**config.mk**
```make
export PLATFORM = asap7
export DESIGN_NAME = mux_4_1_scan_ctrl_flat
export DESIGN_NICKNAME = d
export VERILOG_FILES = /design/src/rtl/mux_4_1_scan_ctrl_if.sv /design/src/rtl/mux_4_1_scan_ctrl.sv /design/src/flat_wrapper.sv
export SDC_FILE = /design/constraint.sdc
export NUM_CORES = 1
export LEC_CHECK = 0
export CORE_MARGIN = 2
export CORE_UTILIZATION = 30
export CORNER = BC
export CTS_CLUSTER_DIAMETER = 30
export DETAILED_ROUTE_END_ITERATION = 8
export DONT_BUFFER_PORTS = 1
export PLACE_DENSITY_LB_ADDON = 0.12
export SLEW_MARGIN = 20
export SYNTH_ARGS = -nofsm -noshare
export SYNTH_HDL_FRONTEND = slang
export SYNTH_SLANG_ARGS = --single-unit
```
**constraint.sdc**
```tcl
# times in ps, capacitances in fF
create_clock -name clk -period 270 [get_ports clk]
set_clock_uncertainty 15 [all_clocks]
set_input_delay 54 -clock clk [delete_from_list [all_inputs] [get_ports clk]]
set_output_delay 54 -clock clk [all_outputs]
set_load 1 [all_outputs]
```
**src/rtl/mux_4_1_scan_ctrl_if.sv**
```systemverilog
// Valid/ready bundle for the scan controller: parallel word in, serial bit stream out.
// master is the environment side, slave is the controller side.
interface mux_4_1_scan_ctrl_if;
   logic       in_valid;
   logic       in_ready;
   logic [3:0] in_data;
   logic       ser_valid;
   logic       ser_ready;
   logic       ser_bit;
   logic       ser_last;

   modport master (
      output in_valid, in_data, ser_ready,
      input  in_ready, ser_valid, ser_bit, ser_last
   );

   modport slave (
      input  in_valid, in_data, ser_ready,
      output in_ready, ser_valid, ser_bit, ser_last
   );
endinterface

```
**src/rtl/mux_4_1_scan_ctrl.sv**
```systemverilog
// Serializer around a 4:1 mux: latches a 4-bit word onto the mux inputs and walks the select
// through all four codes, returning the mux output as a valid/ready serial stream.
module mux_4_1_scan_ctrl #(
   parameter bit          MSB_FIRST = 1'b0,
   parameter int unsigned CNT_W     = 8
) (
   input  logic                 clk,
   input  logic                 rst,
   mux_4_1_scan_ctrl_if.slave   bus,
   output logic [3:0]           mux_i,
   output logic [1:0]           s,
   input  logic                 y_in,
   output logic                 busy,
   output logic [CNT_W-1:0]     word_count
);

   localparam logic [1:0] SelStart = MSB_FIRST ? 2'b11 : 2'b00;
   localparam logic [1:0] SelEnd   = MSB_FIRST ? 2'b00 : 2'b11;

   typedef enum logic {StIdle, StShift} state_e;

   state_e           state_q, state_d;
   logic [3:0]       word_q, word_d;
   logic [1:0]       sel_q, sel_d;
   logic [CNT_W-1:0] cnt_q, cnt_d;

   always_ff @(posedge clk) begin
      if (rst) begin
         state_q <= StIdle;
         word_q  <= 4'b0000;
         sel_q   <= SelStart;
         cnt_q   <= '0;
      end else begin
         state_q <= state_d;
         word_q  <= word_d;
         sel_q   <= sel_d;
         cnt_q   <= cnt_d;
      end
   end

   always_comb begin
      state_d = state_q;
      word_d  = word_q;
      sel_d   = sel_q;
      cnt_d   = cnt_q;
      unique case (state_q)
         StIdle: begin
            if (bus.in_valid) begin
               word_d  = bus.in_data;
               sel_d   = SelStart;
               state_d = StShift;
            end
         end
         StShift: begin
            // Without ser_ready everything holds, which keeps the bit stable under backpressure.
            if (bus.ser_ready) begin
               if (sel_q == SelEnd) begin
                  state_d = StIdle;
                  sel_d   = SelStart;
                  cnt_d   = cnt_q + CNT_W'(1);
               end else begin
                  sel_d = MSB_FIRST ? sel_q - 2'd1 : sel_q + 2'd1;
               end
            end
         end
         default: state_d = StIdle;
      endcase
   end

   assign bus.in_ready  = (state_q == StIdle);
   assign bus.ser_valid = (state_q == StShift);
   assign bus.ser_bit   = y_in;
   assign bus.ser_last  = (state_q == StShift) && (sel_q == SelEnd);
   assign busy          = (state_q == StShift);
   assign mux_i         = word_q;
   assign s             = sel_q;
   assign word_count    = cnt_q;

endmodule

```
**src/flat_wrapper.sv**
```systemverilog
// flat-port wrapper written by rule: the top's interface ports become plain ports
module mux_4_1_scan_ctrl_flat 
#(
   parameter bit          MSB_FIRST = 1'b0,
   parameter int unsigned CNT_W     = 8
)
  (clk, rst, mux_i, s, y_in, busy, word_count, bus_in_valid, bus_in_data, bus_ser_ready, bus_in_ready, bus_ser_valid, bus_ser_bit, bus_ser_last);
  mux_4_1_scan_ctrl_if bus_i ();
  input  logic clk;
  input  logic rst;
  output logic [3:0] mux_i;
  output logic [1:0] s;
  input  logic y_in;
  output logic busy;
  output logic [CNT_W-1:0] word_count;
  input wire logic [$bits(bus_i.in_valid)-1:0] bus_in_valid;
  input wire logic [$bits(bus_i.in_data)-1:0] bus_in_data;
  input wire logic [$bits(bus_i.ser_ready)-1:0] bus_ser_ready;
  output wire logic [$bits(bus_i.in_ready)-1:0] bus_in_ready;
  output wire logic [$bits(bus_i.ser_valid)-1:0] bus_ser_valid;
  output wire logic [$bits(bus_i.ser_bit)-1:0] bus_ser_bit;
  output wire logic [$bits(bus_i.ser_last)-1:0] bus_ser_last;
  assign bus_i.in_valid = bus_in_valid;
  assign bus_i.in_data = bus_in_data;
  assign bus_i.ser_ready = bus_ser_ready;
  assign bus_in_ready = bus_i.in_ready;
  assign bus_ser_valid = bus_i.ser_valid;
  assign bus_ser_bit = bus_i.ser_bit;
  assign bus_ser_last = bus_i.ser_last;
  mux_4_1_scan_ctrl #(.MSB_FIRST(MSB_FIRST), .CNT_W(CNT_W)) u_core (.clk(clk), .rst(rst), .bus(bus_i), .mux_i(mux_i), .s(s), .y_in(y_in), .busy(busy), .word_count(word_count));
endmodule
```
; ---- Word level (Yosys, flattened, before mapping)
; Index checks and enable logic that the tools add are counted.
; W data, S select, Z words.
[op_classes]
add_sub_neg = 2
n_eq_ne = 3
muxes = 8
n_bitwise = 1
reduce_logical = 4
[op_table]
columns = operator, count
row1 = $add A8 B1 Y8 const B, 1
row2 = $mux W2, 3
row3 = $ne A2 B2 Y1 const B, 2
row4 = $pmux W2 S2, 1
row5 = $reduce_and A2 Y1, 2
row6 = $mux W1, 3
row7 = $reduce_and A3 Y1, 1
row8 = $add A2 B1 Y2 const B, 1
row9 = $eq A2 B2 Y1 const B, 1
row10 = $pmux W1 S2, 1
row11 = $logic_and A1 B1 Y1, 1
row12 = $not A1 Y1, 1
[totals]
register_bits = 15
inputBits = 9
out_inout_bits = 19
elab_cells = 22

; ---- Logic depth before layout (Yosys ltp)
[logic_depth]
ltp_word = 4
mapped_depth = 5
depth_no_buf = 4

; ---- Least setup slack after synthesis
; OpenSTA, ideal clock, no wires.
[synth_timing]
path_kind = flip-flop to flip-flop
startpoint = register u_core.state_q, in the netlist u_core.bus.ser_valid
endpoint = register u_core.cnt_q[5], in the netlist u_core.word_count[5]
setup_time_ps = 15.0
t_arrival_ps = 150.3
required_time_ps = 240.0
setup_slack_ps = 89.7
path_stages_with_launch = 6
path_buffers = 1
period_less_slack_ps = 180.3
cell_sequence = DFFHQNx1 > BUFx6f > OR2x2 > OR5x1 > OR4x1 > AOI21x1
[synth_via]
elab_chain_cells = 1
[synth_lines]
columns = item, line_no
row1 = start: declaration, mux_4_1_scan_ctrl.sv:22  ; state_e state_q, state_d;
row2 = start signal: assignment, mux_4_1_scan_ctrl.sv:29  ; state_q <= StIdle;
row3 = start signal: assignment, mux_4_1_scan_ctrl.sv:34  ; state_q <= state_d;
row4 = $reduce_and A3 Y1 (no source line), -
row5 = end signal: assignment, mux_4_1_scan_ctrl.sv:37  ; cnt_q <= cnt_d;
row6 = end: declaration, mux_4_1_scan_ctrl.sv:25  ; logic [CNT_W-1:0] cnt_q, cnt_d;
; No other way between the ends.
; A chain may end at the register's enable or synchronous reset.

; ---- Worst setup path after layout
[layout_timing]
startpoint = register u_core.state_q, in the netlist u_core.bus.ser_valid
endpoint = output bus_ser_last
[layout_via]
elab_chain_cells = 1
[layout_lines]
columns = item, line_no
row1 = $logic_and A1 B1 Y1, mux_4_1_scan_ctrl.sv:73  ; assign bus.ser_last = (state_q == StShift) && (sel_q == SelEnd);
row2 = end: declaration, flat_wrapper.sv:22  ; output wire logic [$bits(bus_i.ser_last)-1:0] bus_ser_last;
; No other way between the ends.

==> metrics.txt <==
Total Wirelength=222 microns; WL M3=94 microns; CTS Sinks=15; Initial Utilization=32.69%; CTS Root Cell=BUFx2; final net count=99; Most used DFF post-synth=DFFHQNx1; first-pass GRT wire length=352 microns; minimum clock period after layout=195.8 ps; M2 WL=82 microns; post-synthesis cell type count=25; Via density=5.626; Ys Warns=1; core area=33.99 sq um; largest net degree at the start of global routing=13; Tcrit/Tclk final=72.51%; Syn-to-layout area delta=10.37%; clk buf depth=2; status=complete, no violations; routed wl M4=28 microns; Int Pwr=112.2 uW; post-DP HPWL=178.6 microns; die extent in x=10.09 microns; CTS tree=done; Power Density=12,080 nW/um^2; Mapped Cells=89; # resized after CTS=0; GP Congestion=0.5094; Net Sw Frac=24.27%; DIE HEIGHT=10.09 microns; Mean Syn Cell Area=0.1248 sq um; TritonRoute pass-1 iters=2; I/O Buffers=0; syn nets=98; Post-DP Area=11.90 sq um; Leakage=6.720 nW; via count=737; placed cells=126; WP data required=201 ps; grt ovf=0; DRC viols=0; CP max stage delay=58 ps; Max IR drop VDD=0.001657 V; max-slew violation count=0; unrepaired setup endpoints after global routing=no; FF-to-FF path depth=4; post-synthesis sequential area ratio=39.37%; Setup Crit Path Kind=reg -> out; Worst-Skew Late Latency=31 ps; Detailed Route Iter0 Violations=18; sequential group share of total power=60.3%; diode count=0; NetSw=35.95 uW; pre-CTS WS=81.85 ps; most common cell after layout, fill and taps aside=INVx1; number of global-route vias before repair=720; routed len/inst=1.695 microns; die footprint=101.7 sq um; worst slew pin tran=57.35 ps; Min-Delay Path Depth=1; DRT antenna net count=0; MaxCap Viol Count=0; ys async rst share=0%; critical path's slowest cell=DFFHQNx1; Comb power frac=8.4%; # IOs=28; clock share of power=31.3%; synthesized flop and latch total=15; Worst setup EP type=output port; fin area=12.26 sq um; most frequent cells in the layout=20 x INVx1, 15 x DFFHQNx1, 7 x OR3x1; worst path cell trace=OR3x1 -> INVx1; Num CTS Buffers=3; final setup margin=74.22 ps; FP Rows=21; crit path max fanout=8; Layout Cells excl Fill=131; Tot GR Track Use=2.731%; final count of hold timing violations=0; Arr. time, crit path=127 ps; Max H-tree Level=1; Slew headroom=82.08%; worst hold path class=in -> reg; layout cell share with drive strength beyond 1=26.97%; setup TNS=0 ps; Startpoint Class=flop; Reg clk slew, reported paths=20 ps; mapped cell area=11.11 sq um; final setup fails=0; Max Fclk=5108 MHz
-- state kept, by name, summed over array words and instances (netlist names) --
signal,count
u_core.bus.ser_valid,1
u_core.mux_i,4
u_core.s,2
u_core.word_count,8
-- synthesized netlist by cell type (2+ instances only) --
library cell / number / share of area, %
AOI21x1: 2 / 2.1
XNOR2x2: 2 / 2.9
AO21x2: 2 / 1.8
AO31x2: 2 / 4.2
AND3x1: 3 / 2.4
OA211x2: 5 / 5.2
DFFHQNx1: 15 / 39
INVx1: 20 / 7.9
NOR2x1: 4 / 3.1
OR3x1: 7 / 5.5
BUFx2: 4 / 2.6
NAND2x1: 5 / 3.9
AO21x1: 3 / 2.4
AND2x2: 3 / 2.4
OR4x1: 2 / 1.8
-- worst max-delay path: cells and delay by family (launching register included) --
kind          cells  cell delay, ps
simple gates      1              28
buf+inv           1               8
flops             1              58
-- metrics by stage --
step / hold WS, ps / total power, mW / utilization [%]
after floorplan: 23.72 / 0.1063 / -
after detailed placement: 27.96 / 0.1048 / 35.01
after global placement: 27.30 / 0.1049 / 35.01
final: 1.030 / 0.1481 / 36.08
after CTS: 0.2889 / 0.1492 / 36.08
after global routing: 0.3888 / 0.1520 / 36.08
-- power by group through the flow --
stage                     registers (mW)  logic, mW  clock network [mW]
after floorplan                   0.0916     0.0146                   0
after global placement            0.0926     0.0123                   0
after detailed placement          0.0926     0.0122                   0
after CTS                         0.0894     0.0127              0.0470
after global routing              0.0896     0.0133              0.0490
final                             0.0894     0.0124              0.0463
-- final cells by class --
cell class                      instances  area [sq um]
Tap cell                               42         1.225
Timing Repair Buffer                    1       0.07290
Clock buffer                            4        0.2916
Fill cell                             196         21.72
Sequential cell                        15         4.374
Multi-Input combinational cell         49         5.424
Inverter                               20        0.8748
-- routing by layer --
metal | vias to the layer above | share of wire, % | GRT usage, %
M7 | - | 0 | 0
M6 | 0 | 0 | 0.06075
M5 | 2 | 7.2 | 1.324
M4 | 18 | 13 | 2.293
M3 | 39 | 42 | 4.678
M2 | 388 | 37 | 5.276
M1 | 290 | - | -
-- timing repair --
item | in CTS | in global routing
hold buffers | 1 | 0
endpoints found under the hold margin | 1 | 0
setup buffers | 0 | 0
-- kinds of logic after synthesis --
logic type / count (synthesis) / share of synthesized area, %
AO/OA/AOI/OAI: 16 / 17.72
buffers and inverters: 25 / 11.81
AND/OR/NAND/NOR: 30 / 26.77
flip-flops: 15 / 39.37
XOR/XNOR: 3 / 4.331
-- worst paths after layout --
kind,from,slack [ps],endpoint
setup / recovery,u_core.bus.ser_valid$_SDFF_PP0_,74,bus_ser_last
hold / removal,rst,1,u_core.s[0]$_SDFFE_PP0P_
setup reg to reg,u_core.bus.ser_valid$_SDFF_PP0_,83,u_core.word_count[5]$_SDFFE_PP0P_
hold reg to reg,u_core.word_count[5]$_SDFFE_PP0P_,27,u_core.word_count[5]$_SDFFE_PP0P_
Power figures use the tool's default switching activity.
